==> src/rtl/cpu7_ifu_fetch_queue.sv <==
// cpu7_ifu_fetch_queue
//   Instruction fetch front end: fetch-PC generator, tracker for fetches that
//   have been issued but not yet returned, and a circular instruction queue
//   feeding the decoder. Several fetches can be in flight while decode stalls.
//
// Optional feature macro: CPU7_IFU_FQ_BYPASS_EN
//   Defined   - a kept response that arrives while the queue is empty is shown
//               to decode in the same cycle; it is only written into the queue
//               when decode is stalling.
//   Undefined - every response passes through the queue (one cycle latency).
//
// Ports:
//   clock, reset          single clock, synchronous active-high reset
//   pc_init               fetch PC loaded while reset is high
//   inst_req/inst_addr    fetch request and its address (registered fetch PC)
//   inst_addr_ok          request accepted by the memory side this cycle
//   inst_valid_f          in-order fetch response with rdata / ex / exccode
//   inst_cancel           one-cycle pulse in every redirect cycle
//   br_*, exu_ifu_*       branch / exception / ertn redirects, decode stall
//   fdp_dec_*             head-of-queue instruction presented to decode
module cpu7_ifu_fetch_queue #(
  parameter int DEPTH     = 4,
  parameter int MAX_OUTST = 2,
  parameter int AW        = 32
) (
  input  logic          clock,
  input  logic          reset,
  input  logic [AW-1:0] pc_init,
  output logic          inst_req,
  output logic [AW-1:0] inst_addr,
  input  logic          inst_addr_ok,
  input  logic          inst_valid_f,
  input  logic [31:0]   inst_rdata_f,
  input  logic          inst_ex,
  input  logic [5:0]    inst_exccode,
  output logic          inst_cancel,
  input  logic          br_taken,
  input  logic [AW-1:0] br_target,
  input  logic          exu_ifu_except,
  input  logic [AW-1:0] exu_ifu_eentry,
  input  logic          exu_ifu_ertn_e,
  input  logic [AW-1:0] exu_ifu_era,
  input  logic          exu_ifu_stall_req,
  output logic          fdp_dec_valid,
  output logic [31:0]   fdp_dec_inst,
  output logic [AW-1:0] fdp_dec_pc,
  output logic          fdp_dec_ex,
  output logic [5:0]    fdp_dec_exccode
);

  localparam int QW = $clog2(DEPTH);
  localparam int PW = (MAX_OUTST > 1) ? $clog2(MAX_OUTST) : 1;
  localparam int OW = $clog2(MAX_OUTST + 1);
  localparam logic [OW-1:0] MaxOutst = OW'(MAX_OUTST);
  localparam logic [QW+1:0] DepthW   = (QW + 2)'(DEPTH);
  localparam logic [PW-1:0] PendLast = PW'(MAX_OUTST - 1);

  typedef struct packed {
    logic [AW-1:0] pc;
    logic [31:0]   inst;
    logic          ex;
    logic [5:0]    code;
  } entry_t;

  logic [AW-1:0] fetchPc_q, fetchPc_d;
  logic [OW-1:0] outst_q, outst_d;
  logic [OW-1:0] discard_q, discard_d;
  logic [QW:0]   count_q, count_d;
  logic [QW-1:0] rdPtr_q, rdPtr_d;
  logic [QW-1:0] wrPtr_q, wrPtr_d;
  logic [PW-1:0] pendRd_q, pendRd_d;
  logic [PW-1:0] pendWr_q, pendWr_d;
  logic [AW-1:0] pend_q [MAX_OUTST];
  entry_t        queue_q [DEPTH];

  logic          redirect;
  logic [AW-1:0] redirectTarget;
  logic [QW+1:0] occupancy;
  logic          accept;
  logic          respFire;
  logic          respKeep;
  logic          bypassHit;
  logic          decValid;
  logic          push;
  logic          pop;
  entry_t        respEntry;
  entry_t        headEntry;

  assign redirect = exu_ifu_except | exu_ifu_ertn_e | br_taken;

  // Exception outranks ertn, which outranks a branch.
  always_comb begin
    redirectTarget = br_target;
    if (exu_ifu_except) begin
      redirectTarget = exu_ifu_eentry;
    end else if (exu_ifu_ertn_e) begin
      redirectTarget = exu_ifu_era;
    end
  end

  // Outstanding fetches already own a queue slot, so a response can never
  // arrive to a full queue.
  assign occupancy   = {1'b0, count_q} + (QW + 2)'(outst_q);
  assign inst_req    = ~reset & ~redirect & (outst_q < MaxOutst) & (occupancy < DepthW);
  assign inst_addr   = fetchPc_q;
  assign inst_cancel = ~reset & redirect;
  assign accept      = inst_req & inst_addr_ok;

  // A response with nothing outstanding is ignored rather than underflowing.
  assign respFire  = ~reset & inst_valid_f & (outst_q != '0);
  assign respKeep  = respFire & ~redirect & (discard_q == '0);
  assign respEntry = '{pc: pend_q[pendRd_q], inst: inst_rdata_f, ex: inst_ex, code: inst_exccode};

`ifdef CPU7_IFU_FQ_BYPASS_EN
  assign bypassHit = respKeep & (count_q == '0);
`else
  assign bypassHit = 1'b0;
`endif

  assign decValid  = ~reset & ~redirect & ((count_q != '0) | bypassHit);
  assign headEntry = bypassHit ? respEntry : queue_q[rdPtr_q];
  assign pop       = decValid & ~exu_ifu_stall_req & ~bypassHit;
  assign push      = respKeep & ~(bypassHit & ~exu_ifu_stall_req);

  // Data outputs are forced to zero whenever nothing valid is presented.
  assign fdp_dec_valid   = decValid;
  assign fdp_dec_inst    = decValid ? headEntry.inst : '0;
  assign fdp_dec_pc      = decValid ? headEntry.pc   : '0;
  assign fdp_dec_ex      = decValid ? headEntry.ex   : 1'b0;
  assign fdp_dec_exccode = decValid ? headEntry.code : '0;

  // Next-state for PC, counters and pointers. A redirect flushes the queue and
  // marks every fetch still in flight after this cycle's response as stale.
  always_comb begin
    fetchPc_d = fetchPc_q;
    if (redirect) begin
      fetchPc_d = redirectTarget;
    end else if (accept) begin
      fetchPc_d = fetchPc_q + AW'(4);
    end

    outst_d  = outst_q + OW'(accept) - OW'(respFire);
    pendWr_d = pendWr_q;
    pendRd_d = pendRd_q;
    if (accept) begin
      pendWr_d = (pendWr_q == PendLast) ? '0 : pendWr_q + PW'(1);
    end
    if (respFire) begin
      pendRd_d = (pendRd_q == PendLast) ? '0 : pendRd_q + PW'(1);
    end

    discard_d = discard_q;
    count_d   = count_q;
    rdPtr_d   = rdPtr_q;
    wrPtr_d   = wrPtr_q;
    if (redirect) begin
      discard_d = outst_q - OW'(respFire);
      count_d   = '0;
      rdPtr_d   = '0;
      wrPtr_d   = '0;
    end else begin
      if (respFire && (discard_q != '0)) begin
        discard_d = discard_q - OW'(1);
      end
      count_d = count_q + (QW + 1)'(push) - (QW + 1)'(pop);
      rdPtr_d = rdPtr_q + QW'(pop);
      wrPtr_d = wrPtr_q + QW'(push);
    end
  end

  // Control state; reset discards queue contents and in-flight tracking.
  always_ff @(posedge clock) begin
    if (reset) begin
      fetchPc_q <= pc_init;
      outst_q   <= '0;
      discard_q <= '0;
      count_q   <= '0;
      rdPtr_q   <= '0;
      wrPtr_q   <= '0;
      pendRd_q  <= '0;
      pendWr_q  <= '0;
    end else begin
      fetchPc_q <= fetchPc_d;
      outst_q   <= outst_d;
      discard_q <= discard_d;
      count_q   <= count_d;
      rdPtr_q   <= rdPtr_d;
      wrPtr_q   <= wrPtr_d;
      pendRd_q  <= pendRd_d;
      pendWr_q  <= pendWr_d;
    end
  end

  // Storage arrays need no reset: the pointers and counts qualify every read.
  always_ff @(posedge clock) begin
    if (accept) begin
      pend_q[pendWr_q] <= inst_addr;
    end
    if (push) begin
      queue_q[wrPtr_q] <= respEntry;
    end
  end

endmodule

==> config.mk <==
export PLATFORM = asap7
export DESIGN_NAME = cpu7_ifu_fetch_queue
export DESIGN_NICKNAME = d
export VERILOG_FILES = /design/src/rtl/cpu7_ifu_fetch_queue.sv
export SDC_FILE = /design/constraint.sdc
export NUM_CORES = 1
export LEC_CHECK = 0
export ABC_AREA = 1
export BUFFER_PORTS_ARGS = -buffer_cell BUFx4_ASAP7_75t_R
export CAP_MARGIN = 5
export CORE_MARGIN = 2
export CORE_UTILIZATION = 60
export CORNER = BC
export CTS_BUF_LIST = BUFx4_ASAP7_75t_R
export DETAILED_ROUTE_END_ITERATION = 8
export PLACE_DENSITY = 0.84
export REMOVE_ABC_BUFFERS = 1
export SLEW_MARGIN = 20
export SYNTH_ARGS = -nofsm -noshare
export SYNTH_HDL_FRONTEND = slang
export SYNTH_SLANG_ARGS = --single-unit
==> constraint.sdc <==
# times in ps, capacitances in fF
create_clock -name clock -period 450 [get_ports clock]
set_clock_uncertainty 20 [all_clocks]
set_input_delay 45 -clock clock [delete_from_list [all_inputs] [get_ports clock]]
set_output_delay 45 -clock clock [all_outputs]
set_load 1 [all_outputs]
* After elaboration in Yosys (flattened, before gate mapping)
Memories as Yosys holds them, arrays and structs flattened. A register that Yosys moved wholly into a read port is not among the register bits.
Index checks and enable logic that the tools add are counted.
** Storage, ports and cells
- Bits in read-only memories :: 0
- Memories :: 2
- Flip-flop bits (word level) :: 45
- Output and inout bits :: 106
- Input port bits :: 175
- Bits in latches :: 0
- Bits in writable memories :: 348
** Cells by class
- Eq/ne operators :: 0
- Reduce and logical (&&, ||, !) cells :: 8
- Divide/modulo/power cells :: 0
- Magnitude comparators :: 2
- $mul :: 0
- Shift-type cells :: 0
- Bitwise gates (word level) :: 16
- $add $sub $neg :: 12
- Muxes and demuxes :: 20
** Memories
- queue_q :: words 4, bits a word 71, rd ports 1, clocked after Yosys merged registers in 1, write ports 1, line 74 : entry_t queue_q [DEPTH];
- pend_q :: words 2, bits a word 32, rd ports 1, clocked after Yosys merged registers in 1, write ports 1, line 73 : logic [AW-1:0] pend_q [MAX_OUTST];
** Operator list (number)
- $mux W32 :: 7
- $add A32 B3 Y32 const B :: 1
- $and A1 B1 Y1 :: 11
- $mux W1 :: 9
- $add A2 B1 Y2 :: 3
- $mux W2 :: 3
- $mux W6 :: 1
- $reduce_bool A2 Y1 :: 3
- $reduce_bool A3 Y1 :: 2
- $add A3 B2 Y4 :: 1
- $lt A4 B3 Y1 const B :: 1
- $sub A2 B1 Y2 :: 2
- $add A3 B1 Y3 :: 1
- $not A1 Y1 :: 3
- $sub A3 B1 Y3 :: 1
- $add A1 B1 Y1 const B :: 2
- $logic_not A2 Y1 :: 1
- $lt A2 B2 Y1 const B :: 1
- $or A1 B1 Y1 :: 2
- $reduce_or A2 Y1 :: 1
- $sub A2 B1 Y2 const B :: 1
- $logic_and A1 B1 Y1 :: 1

* Depth between registers and ports, before layout
Gate-level depths: netlist (run 1).
- Word-level depth :: 10
- Gate-level depth with buffers :: 10
- Mapped depth without buffers :: 8

* Worst setup path after synthesis (run 1)
No wires, ideal clock.
- Path kind :: in2reg
- Start point :: in exu_ifu_ertn_e
- End point :: reg count_q[2]
- Data required time :: 414.9 ps
- Slack :: 189.9 ps
- Stages :: 9
- Setup time :: 15.1 ps
- Arrival :: 225.0 ps
- Path through :: BUFx4f OR3x2 NOR2x2 AND3x1 XNOR2x2 NOR2x1 FAx1 AOI21x1 OA21x2
** Between the ends
- Word-level cells in the longest chain between the ends :: 7
- Elaborated cells between the ends (all ways) :: 11
- Classes of those cells :: 2 x add/sub; 8 x bitwise; 1 x reduce/logical
** RTL lines
- start, declared :: line 41 : input logic exu_ifu_ertn_e,
- $or A1 B1 Y1 (*) (2 in a row) :: line 89 : assign redirect = exu_ifu_except | exu_ifu_ertn_e | br_taken;
- $not A1 Y1 :: line 111, 120
- $and A1 B1 Y1, on equally long branches (2 in a row) :: line 111, 120
- $add A3 B1 Y3 / $and A1 B1 Y1 (equally long branches) :: line 165, 122
- $sub A3 B1 Y3 :: line 165 : count_d = count_q + (QW + 1)'(push) - (QW + 1)'(pop);
- end signal, assigned :: line 186 : count_q <= count_d;
- end, declared :: line 68 : logic [QW:0] count_q, count_d;
Every way passes the cells marked *; elsewhere a longest branch is shown, timed or not.
A chain may end at the register's enable or synchronous reset.

==> metrics.md, run 1 <==
| Metric | Value |
|---|---|
| Core area | `between 400 and 500 µm²` |
| DIE WIDTH | `roughly 26 µm` |
| CTS tree | `done` |
| Compound-gate portion of the synthesized area | `between 30% and 40%` |
| Drt pass-1 iters | `4` |
| Critical path type | `reg -> out` |
| Util after Layout | `between 70 and 80%` |
| Yosys reg bits | `394` |
| Buffer depth of the longest clock path | `3` |
| Lkg Pwr | `222 nW` |
| WL M4 | `912 µm` |
| Fin nets | `a little under 3000` |
| Hold-fix buffers at CTS | `~270` |
| Die area | `roughly 660 µm²` |
| Syn avg cell area | `approximately 0.13 µm²` |
| Gate Count Post-Synth | `2242` |
| Least-Margin Pin Slew | `between 200 and 250 ps` |
| DRC violations left | `0` |
| Worst hold path startpoint | `br_target[12]` |
| Non-filler cells, final | `just under 3000` |
| Initial Util | `61.5%` |
| CTS clk-pin slew, worst paths | `between 10 and 15 ps` |
| Final setup viols | `0` |
| # Post-CTS Setup Buffers | `0` |
| Cell Pwr Density | `around 9000 nW/µm²` |
| Main combinational cell family by area after synthesis | `compound AO/OA/AOI/OAI gates` |
| Fill cells | `between 2000 and 2500` |
| Max capacitance violation total | `0` |
| Clock Tree Root | `BUFx4` |
| Antenna diodes | `0` |
| Max incr delay on CP | `67 ps` |
| Fin crit share | `roughly 95%` |
| Most frequent cell after synthesis | `AO21x1` |
| Routed WL per cell | `about 2.3 µm` |
| Reg2reg start | `outst_q[1]` |
| Final Max Slew Viols | `0` |
| Final instance area | `between 300 and 400 µm²` |
| Final ANT Viol Nets | `0` |
| Adder-Cell Fraction of Synth Area | `less than 1%` |
| Fraction of registers with async set/reset | `0%` |
| Worst slew margin relative to its limit | `33.5%` |
| Status | `finished, final reports clean` |
| First-pass GRT wire length | `about 10 mm` |
| Io pins | `281` |
| Final Critical Period | `between 400 and 500 ps` |
| CP Launch Type | `flip-flop` |
| Beginning of the critical path | `rdPtr_q[0]` |
| Top FF cell, synth | `DFFHQNx1` |
| Vias in the first global route | `20200` |
| Via count | `21600` |
| GPL Wtd Cong | `~0.57` |
| Worst path arrival time | `364 ps` |
| Crit-path cells | `BUFx6f, BUFx16f, AO21x1, AOI21x1, OA21x2, BUFx4` |
| M3 WL | `3.16 mm` |
| Simple-gate area share of the yosys netlist | `around a fifth` |
| Hold Path Depth | `6` |
| Cts repair resizes | `0` |
| Top post-synthesis cells by count | `AO21x1, NOR2x1, DFFHQNx1, AOI21x1, BUFx2` |
| Worst Setup End Kind | `output port` |
| Sequential area share after synthesis | `between 40 and 50%` |
| RSZ-0062 raised after global routing | `false` |
| Placed cell count | `between 2000 and 3000` |
| Total gr overflow | `0` |
| Post-Syn Area | `roughly 280 µm²` |
| Cells on worst reg2reg path | `9` |
| Tot GR Track Use | `a little under an eighth` |
| FP Rows | `79` |
| Share of layout cells above drive strength 1 | `approximately 31%` |
| Via density | `~7.4` |
| Worst hold path type | `in -> reg` |
| Latest clock arrival within the worst-skew pair | `around 73 ps` |
| CTS Buf Count | `a little under 70` |
| WP data required | `between 300 and 400 ps` |
| Peak supply drop | `between 4 and 5 mV` |
| Setup slack after layout | `21.4 ps` |
| Final Hold Fails | `0` |
| Die Span Y | `approximately 26 µm` |
| Largest net degree at the start of global routing | `83` |
| Area leader, netlist | `DFFHQNx1` |
| Buffers on Ports | `280` |
| CP max-delay cell | `DFFHQNx3` |
| Hold slack | `6.16 ps` |
| H-tree depth | `3` |
| Iter 0 DRT Violations | `439` |
| P&R area growth vs syn | `18.9%` |
| Fmax | `2330 MHz` |
| Main area contributors after synthesis | `DFFHQNx1, AO21x1, NOR2x1` |
| Top-area cell type share of the netlist area | `roughly two fifths` |
| Clk sink count | `394` |
| Unique cell type count in the Yosys netlist | `38` |
| Post-synthesis xor/xnor area fraction | `less than 1%` |
| Place WS | `around 88 ps` |
| Area after DPL | `about 310 µm²` |
| Post-DP HPWL | `between 4 and 5 mm` |
| Crit path max fanout | `55` |
| WL M2 | `2.39 mm` |
| Syn. warnings | `1` |
| Drt total wl | `between 6 and 7 mm` |
[layout make-up]
type / count / area (µm²) / area share, %
Tap cell: 158 / 4.61 / 1.36
Timing Repair Buffer: 593 / 53.7 / 15.9
Multi-Input combinational cell: 1548 / 149 / 44.2
Inverter: 110 / 4.97 / 1.47
Sequential cell: 394 / 115 / 34.0
Clock inverter: 4 / 0.233 / 0.0691
Clock buffer: 97 / 9.90 / 2.93
[sequential cells by signal, summed over array words and instances, names as in the netlist, named ones only]
signal / count
count_q: 3
discard_q: 2
inst_addr: 32
outst_q: 2
pendRd_q: 1
pendWr_q: 1
pend_q: 64
queue_q: 284
rdPtr_q: 2
wrPtr_q: 2
[through the flow]
stage / power (mW) / setup TNS, ps
2_1_floorplan: 1.93 / -81274
3_3_place_gp: 2.05 / 0
3_5_place_dp: 2.06 / 0
4_1_cts: 3.05 / 0
5_1_grt: 3.13 / 0
6_report: 3.05 / 0
[per-layer routing]
layer	global-route usage [%]	vias to the layer above	part of all wire, %
M5	2.54	0	2.5
M3	23.2	1427	48
M4	5.15	206	14
M6	0	0	0
M7	0	-	0
M2	26.1	11500	36
M1	-	8438	-
[critical path, delay by kind of cell, from the launching register on]
family	cells	cell delay (ps)
AO/OA/AOI/OAI	3	70
flip-flops	1	67
buffers and inverters	3	76
[power breakdown]
group | internal (mW) | leakage, nW | switching (mW) | total (mW)
sequential | 1.46 | 52.0 | 0.0689 | 1.53
clock | 0.511 | 7.51 | 0.461 | 0.972
combinational | 0.288 | 163 | 0.260 | 0.549
[final timing paths]
| path | slack [ps] | endpoint |
|---|---|---|
| max | 21 | fdp_dec_pc[3] |
| min | 6 | inst_addr[12] |
| max reg2reg | 101 | queue_q[2][11] |
| min reg2reg | 21 | pend_q[0][12] |
[kinds of logic after synthesis]
family | Yosys count
simple gates | 602
compound gates | 934
flops | 394
xor+xnor | 11
fa+ha+maj | 1
buf+inv | 300
[layout by cell type (no fill, tap or decap), drive strengths merged, types with 2 or more instances in the layout]
cell type / synthesis / final
OAI21: 115 / 115
INV: 110 / 114
AO22: 2 / 2
AO21: 514 / 514
NOR3: 3 / 3
OA211: 14 / 14
AND2: 19 / 19
OR2: 16 / 16
DFFHQN: 394 / 394
OAI22: 8 / 8
AO221: 2 / 2
XOR2: 10 / 10
NAND3: 7 / 7
NAND2: 102 / 102
AO32: 16 / 16
AOI21: 180 / 180
NOR2: 427 / 427
AND3: 23 / 23
OR3: 2 / 2
OA21: 82 / 82
BUF: 190 / 690
No activity file was read; power rests on OpenSTA's default activity.
==> run 2, diff against run 1 <==
--- a/config.mk
+++ b/config.mk
@@ -8,6 +8,7 @@
 export ABC_AREA = 1
 export BUFFER_PORTS_ARGS = -buffer_cell BUFx4_ASAP7_75t_R
 export CAP_MARGIN = 5
+export CORE_ASPECT_RATIO = 0.9
 export CORE_MARGIN = 2
 export CORE_UTILIZATION = 60
 export CORNER = BC
==> run 2 against run 1 <==
Compared with the run above: flip-flop and latch count is the same; worst setup slack better by 40 ps; worst hold slack got worse by 1.4 ps; wire length up 2.0%; critical path type unchanged; critical endpoint is now fdp_dec_exccode[1]; largest power group unchanged.
==> metrics.md, run 2 (synthesized netlist as in run 1, its figures left out) <==
| Metric | Value |
|---|---|
| Status | `finished, final reports clean (unchanged)` |
| Total power | `3.09 mW (was 3.05 mW)` |
| Latest clock arrival within the worst-skew pair | `75 ps (was 73 ps)` |
| Clock Tree Root | `BUFx4 (unchanged)` |
| Initial Util | `61.4% (was 61.5%)` |
| Non-filler cells, final | `2906 (was 2904)` |
| Buffer depth of the longest clock path | `3 (unchanged)` |
| Largest net degree at the start of global routing | `72 (was 83)` |
| Largest delay contributor family on the critical path | `simple AND/OR/NAND/NOR gates (was buffers and inverters)` |
| CTS clk-pin slew, worst paths | `14 ps (was 13 ps)` |
| Core area | `463 µm² (was 462 µm²)` |
| Final Hold Fails | `0 (unchanged)` |
| Least-Margin Pin Slew | `223 ps (was 213 ps)` |
| Most common cell after layout, fill and taps aside | `AO21x1 (unchanged)` |
| Fmax | `2570 MHz (was 2330 MHz)` |
| CTS tree | `done (unchanged)` |
| Crit. path cell count | `6 (unchanged)` |
| WL M4 | `980 µm (was 912 µm)` |
| Reg2reg start | `outst_q[0] (was outst_q[1])` |
| Post-DP HPWL | `4.55 mm (was 4.37 mm)` |
| Crit path max fanout | `35 (was 55)` |
| CP Launch Type | `flip-flop (unchanged)` |
| CTS Buf Count | `69 (unchanged)` |
| Top sig layer | `M5 (unchanged)` |
| Vias in the first global route | `20500 (was 20200)` |
| Worst slew margin relative to its limit | `30.4% (was 33.5%)` |
| Clk sink count | `394 (unchanged)` |
| Worst Setup End Kind | `output port (unchanged)` |
| Hold-fix buffers at CTS | `269 (was 272)` |
| Final setup viols | `0 (unchanged)` |
| WL M2 | `2.42 mm (was 2.39 mm)` |
| Iter 0 DRT Violations | `490 (was 439)` |
| First-pass GRT wire length | `10.7 mm (was 10.4 mm)` |
| H-tree depth | `3 (unchanged)` |
| FP Rows | `75 (was 79)` |
| Worst path arrival time | `323 ps (was 364 ps)` |
| Share of layout cells above drive strength 1 | `31.5% (was 31.3%)` |
| Setup slack after layout | `61.6 ps (was 21.4 ps)` |
| Max FFs per register | `284 (unchanged)` |
| Place WS | `92.3 ps (was 87.6 ps)` |
| Peak supply drop | `2.46 mV (was 4.77 mV)` |
| Drt pass-1 iters | `4 (unchanged)` |
| Max capacitance violation total | `0 (unchanged)` |
| M3 WL | `3.19 mm (was 3.16 mm)` |
| Hold Path Depth | `6 (unchanged)` |
| DRC violations left | `0 (unchanged)` |
| GPL Wtd Cong | `0.591 (was 0.575)` |
| Crit-path cells | `NAND2x1, OR2x2, AND3x2, BUFx6f, OA21x2, BUFx4 (was BUFx6f, BUFx16f, AO21x1, AOI21x1, OA21x2, BUFx4)` |
| Cells on worst reg2reg path | `9 (unchanged)` |
| Die Span Y | `24.6 µm (was 25.8 µm)` |
| Antenna diodes | `0 (unchanged)` |
| Worst hold path type | `in -> reg (unchanged)` |
| Cts repair resizes | `0 (unchanged)` |
| Fin crit share | `86.3% (was 95.2%)` |
| Final ANT Viol Nets | `0 (unchanged)` |
| Via count | `21500 (was 21600)` |
| Total gr overflow | `0 (unchanged)` |
| Beginning of the critical path | `count_q[1] (was rdPtr_q[0])` |
| # Post-CTS Setup Buffers | `0 (unchanged)` |
| WP data required | `385 ps (about the same)` |
| Area occupied by multi-input gates | `149 µm² (unchanged)` |
| Top reg by flops | `queue_q (unchanged)` |
| Tot GR Track Use | `12.1% (was 11.7%)` |
| Via density | `7.41 (was 7.43)` |
| Lkg Pwr | `221 nW (was 222 nW)` |
| RSZ-0062 raised after global routing | `false (unchanged)` |
| P&R area growth vs syn | `19.0% (was 18.9%)` |
| FF+latch area | `115 µm² (unchanged)` |
| Placed cell count | `2524 (was 2526)` |
| Routed WL per cell | `2.33 µm (was 2.28 µm)` |
| Buffers plus inverters on the worst setup path | `2 (was 3)` |
| Buffers on Ports | `280 (unchanged)` |
| Die area | `663 µm² (about the same)` |
| Final Max Slew Viols | `0 (unchanged)` |
| Fill cells | `2196 (was 2175)` |
| Cell Pwr Density | `9150 nW/µm² (was 9020 nW/µm²)` |
| DIE WIDTH | `26.9 µm (was 25.8 µm)` |
| Most frequent cells in the layout | `AO21x1, NOR2x1, DFFHQNx1, BUFx4, BUFx2 (unchanged)` |
| CP max-delay cell | `AND3x2 (was DFFHQNx3)` |
| Fin nets | `2892 (unchanged)` |
| Io pins | `281 (unchanged)` |
| Drt total wl | `6.76 mm (was 6.63 mm)` |
| Max incr delay on CP | `58 ps (was 67 ps)` |
| Critical path type | `reg -> out (unchanged)` |
| Worst hold path startpoint | `br_target[19] (was br_target[12])` |
| Final Critical Period | `388 ps (was 429 ps)` |
[run 2: stage by stage]
step / hold slack [ps] / area, µm² / TNS, ps / util (%)
final: 4.75 / 338 / 0 / 73.0
after floorplan: 18.2 / 269 / -81274 / -
after detailed placement: 20.7 / 307 / 0 / 66.4
after global routing: 0.216 / 338 / 0 / 73.0
after CTS: 0.189 / 338 / 0 / 73.0
after global placement: 20.7 / 307 / 0 / 66.4
[run 2: area by class of cell]
cell class | count | area share [%]
Multi-Input combinational cell | 1548 | 44.2
Sequential cell | 394 | 34.0
Timing Repair Buffer | 593 | 15.8
Clock buffer | 101 | 3.05
Inverter | 110 | 1.47
Tap cell | 150 | 1.30
Clock inverter | 10 | 0.173
[run 2: path summary, 6_finish.rpt]
path                                            to  slack [ps]
worst max-delay path            fdp_dec_exccode[1]          62
worst min-delay path                 inst_addr[19]           5
worst max register to register      queue_q[2][10]         119
worst min register to register        pend_q[1][1]          18
[run 2: power breakdown]
part | switching, mW | internal, mW | leakage [nW]
clock | 0.478 | 0.535 | 8.01
sequential | 0.0688 | 1.46 | 52.0
combinational | 0.263 | 0.288 | 161
[run 2: layer usage]
layer | GRT usage, % | vias to the layer above
M3 | 23.8 | 1491
M5 | 2.50 | 0
M4 | 5.57 | 210
M6 | 0 | 0
M1 | - | 8448
M7 | 0 | -
M2 | 27.0 | 11400
[run 2: worst register-to-register path, stage by stage, from the launching register on]
cell	delay, ps
DFFHQNx1	51
NAND2x1	17
AND3x1	29
AND3x4	29
NAND2x2	16
NOR2x2	60
BUFx3	59
NOR2x1	14
AO21x1	17
BUFx2	13
==> run 3, diff against run 2 <==
--- a/config.mk
+++ b/config.mk
@@ -10,11 +10,11 @@
 export CAP_MARGIN = 5
 export CORE_ASPECT_RATIO = 0.9
 export CORE_MARGIN = 2
-export CORE_UTILIZATION = 60
+export CORE_UTILIZATION = 45
 export CORNER = BC
 export CTS_BUF_LIST = BUFx4_ASAP7_75t_R
 export DETAILED_ROUTE_END_ITERATION = 8
-export PLACE_DENSITY = 0.84
+export PLACE_DENSITY = 0.66
 export REMOVE_ABC_BUFFERS = 1
 export SLEW_MARGIN = 20
 export SYNTH_ARGS = -nofsm -noshare
==> run 3 against run 2 <==
Compared with the run above: total power increased by 2.2%; worst hold slack improved by 2.7 ps; maximum frequency increased by 3.2%; flip-flop and latch count unchanged; largest power group unchanged.
==> metrics.md, run 3 (synthesized netlist as in run 1, its figures left out) <==
| Metric | Value |
|---|---|
| Drt total wl | `6.98 mm (was 6.76 mm)` |
| Post-DP HPWL | `4.81 mm (was 4.55 mm)` |
| Via density | `7.17 (was 7.41)` |
| Top reg by flops | `queue_q (unchanged)` |
| Final Hold Fails | `0 (unchanged)` |
| Worst r2r dst | `queue_q[3][17] (was queue_q[2][10])` |
| Buffers on Ports | `280 (unchanged)` |
| Iter 0 DRT Violations | `419 (was 490)` |
| RSZ-0062 raised after global routing | `false (unchanged)` |
| Fin crit share | `83.7% (was 86.3%)` |
| FP Rows | `87 (was 75)` |
| Worst hold path type | `in -> reg (unchanged)` |
| Non-filler cells, final | `2992 (was 2906)` |
| Max incr delay on CP | `54 ps (was 58 ps)` |
| CTS clk-pin slew, worst paths | `13 ps (was 14 ps)` |
| WHS Endpoint | `inst_addr[6] (was inst_addr[19])` |
| Antenna diodes | `0 (unchanged)` |
| Fin nets | `2900 (was 2892)` |
| Core area | `620 µm² (was 463 µm²)` |
| Die area | `848 µm² (was 663 µm²)` |
| P&R area growth vs syn | `20.1% (was 19.0%)` |
| Io pins | `281 (unchanged)` |
| Tot GR Track Use | `9.78% (was 12.1%)` |
| Vias in the first global route | `20000 (was 20500)` |
| Clock Tree Root | `BUFx4 (unchanged)` |
| Flop2flop setup slack | `133 ps (was 119 ps)` |
| DIE WIDTH | `30.5 µm (was 26.9 µm)` |
| Fmax | `2660 MHz (was 2570 MHz)` |
| Total gr overflow | `0 (unchanged)` |
| Max FFs per register | `284 (unchanged)` |
| Final Critical Period | `377 ps (was 388 ps)` |
| Worst path arrival time | `312 ps (was 323 ps)` |
| Latest clock arrival within the worst-skew pair | `76 ps (was 75 ps)` |
| Peak supply drop | `3.11 mV (was 2.46 mV)` |
| CP max-delay cell | `DFFHQNx3 (was AND3x2)` |
| Most frequent cells in the layout | `AO21x1, NOR2x1, BUFx4, DFFHQNx1, BUFx2 (was AO21x1, NOR2x1, DFFHQNx1, BUFx4, BUFx2)` |
| Worst slew margin relative to its limit | `18.9% (was 30.4%)` |
| Least-Margin Pin Slew | `259 ps (was 223 ps)` |
| Hold Path Depth | `7 (was 6)` |
| DRC violations left | `0 (unchanged)` |
| Reg2reg start | `outst_q[1] (was outst_q[0])` |
| CTS tree | `done (unchanged)` |
| Crit path max fanout | `112 (was 35)` |
| Total power | `3.16 mW (was 3.09 mW)` |
| Cells on worst reg2reg path | `9 (unchanged)` |
| CTS Buf Count | `71 (was 69)` |
| Final setup viols | `0 (unchanged)` |
| WP data required | `385 ps (about the same)` |
| Status | `finished, final reports clean (unchanged)` |
| Final Max Slew Viols | `0 (unchanged)` |
| Share of layout cells above drive strength 1 | `32.0% (was 31.5%)` |
| Lkg Pwr | `222 nW (was 221 nW)` |
| Routed WL per cell | `2.33 µm (about the same)` |
| Via count | `21500 (about the same)` |
| Drt pass-1 iters | `4 (unchanged)` |
| Die Span Y | `27.8 µm (was 24.6 µm)` |
| Setup_tns | `0 ps (unchanged)` |
| Critical path type | `reg -> out (unchanged)` |
| Crit-path cells | `BUFx6f, AO21x1, AOI21x1, OA21x2, BUFx4 (was NAND2x1, OR2x2, AND3x2, BUFx6f, OA21x2, BUFx4)` |
| Cts repair resizes | `0 (unchanged)` |
| Largest net degree at the start of global routing | `113 (was 72)` |
| H-tree depth | `3 (unchanged)` |
| Cell Pwr Density | `9270 nW/µm² (was 9150 nW/µm²)` |
| # Post-CTS Setup Buffers | `0 (unchanged)` |
| Hold-fix buffers at CTS | `280 (was 269)` |
| Placed cell count | `2588 (was 2524)` |
| Buffer depth of the longest clock path | `3 (unchanged)` |
| Worst Setup End Kind | `output port (unchanged)` |
| Most common cell after layout, fill and taps aside | `AO21x1 (unchanged)` |
| GPL Wtd Cong | `0.562 (was 0.591)` |
| CP Launch Type | `flip-flop (unchanged)` |
| Fill cells | `3226 (was 2196)` |
| Initial Util | `45.8% (was 61.4%)` |
| Final ANT Viol Nets | `0 (unchanged)` |
| Clk sink count | `394 (unchanged)` |
| First-pass GRT wire length | `10.8 mm (was 10.7 mm)` |
| Max capacitance violation total | `0 (unchanged)` |
| Worst hold path startpoint | `exu_ifu_era[6] (was br_target[19])` |
run 3: layer usage:
metal | up-vias | track usage, % | wire length, µm
M7 | - | 0 | 0
M5 | 0 | 2.07 | 192
M1 | 8474 | - | -
M2 | 11600 | 23.2 | 2860
M6 | 0 | 0 | 0
M4 | 198 | 4.46 | 837
M3 | 1167 | 18.2 | 3080
run 3: stage by stage:
stage	setup slack, ps	instance area, µm²	utilization [%]	hold slack (ps)
finish	73.5	341	55.0	7.41
floorplan	-898	269	-	18.2
global route	54.2	341	55.0	0.716
CTS	79.9	341	54.9	0.395
global placement	109	308	49.7	21.5
detailed placement	105	308	49.7	21.9
run 3: worst max-delay path: cells and delay by family (launching register included):
family          cells  cell delay (ps)
compound gates      3               73
buf+inv             2               55
flops               1               54
run 3: layout make-up:
type	instances	area (µm²)	area share (%)
clock buffer	112	11.4	3.35
clock inverter	11	0.656	0.192
inverter	110	4.97	1.46
multi-input combinational	1548	149	43.8
sequential	394	115	33.7
tap	218	6.36	1.86
timing repair buffer	599	53.2	15.6
run 3: worst max-delay path by stage:
stage / endpoint / slack, ps / from
2_1_floorplan: fdp_dec_ex / -898 / rdPtr_q[0]
3_3_place_gp: fdp_dec_inst[0] / 109 / reset
3_5_place_dp: fdp_dec_inst[3] / 105 / reset
4_1_cts: fdp_dec_pc[0] / 80 / rdPtr_q[0]
5_1_grt: fdp_dec_pc[4] / 54 / rdPtr_q[0]
6_report: fdp_dec_pc[2] / 73 / rdPtr_q[0]
run 3: where the power goes:
part	leakage [nW]	total [mW]	internal [mW]	switching (mW)
sequential	52.0	1.53	1.46	0.0720
clock	8.90	1.08	0.593	0.488
combinational	161	0.549	0.288	0.261
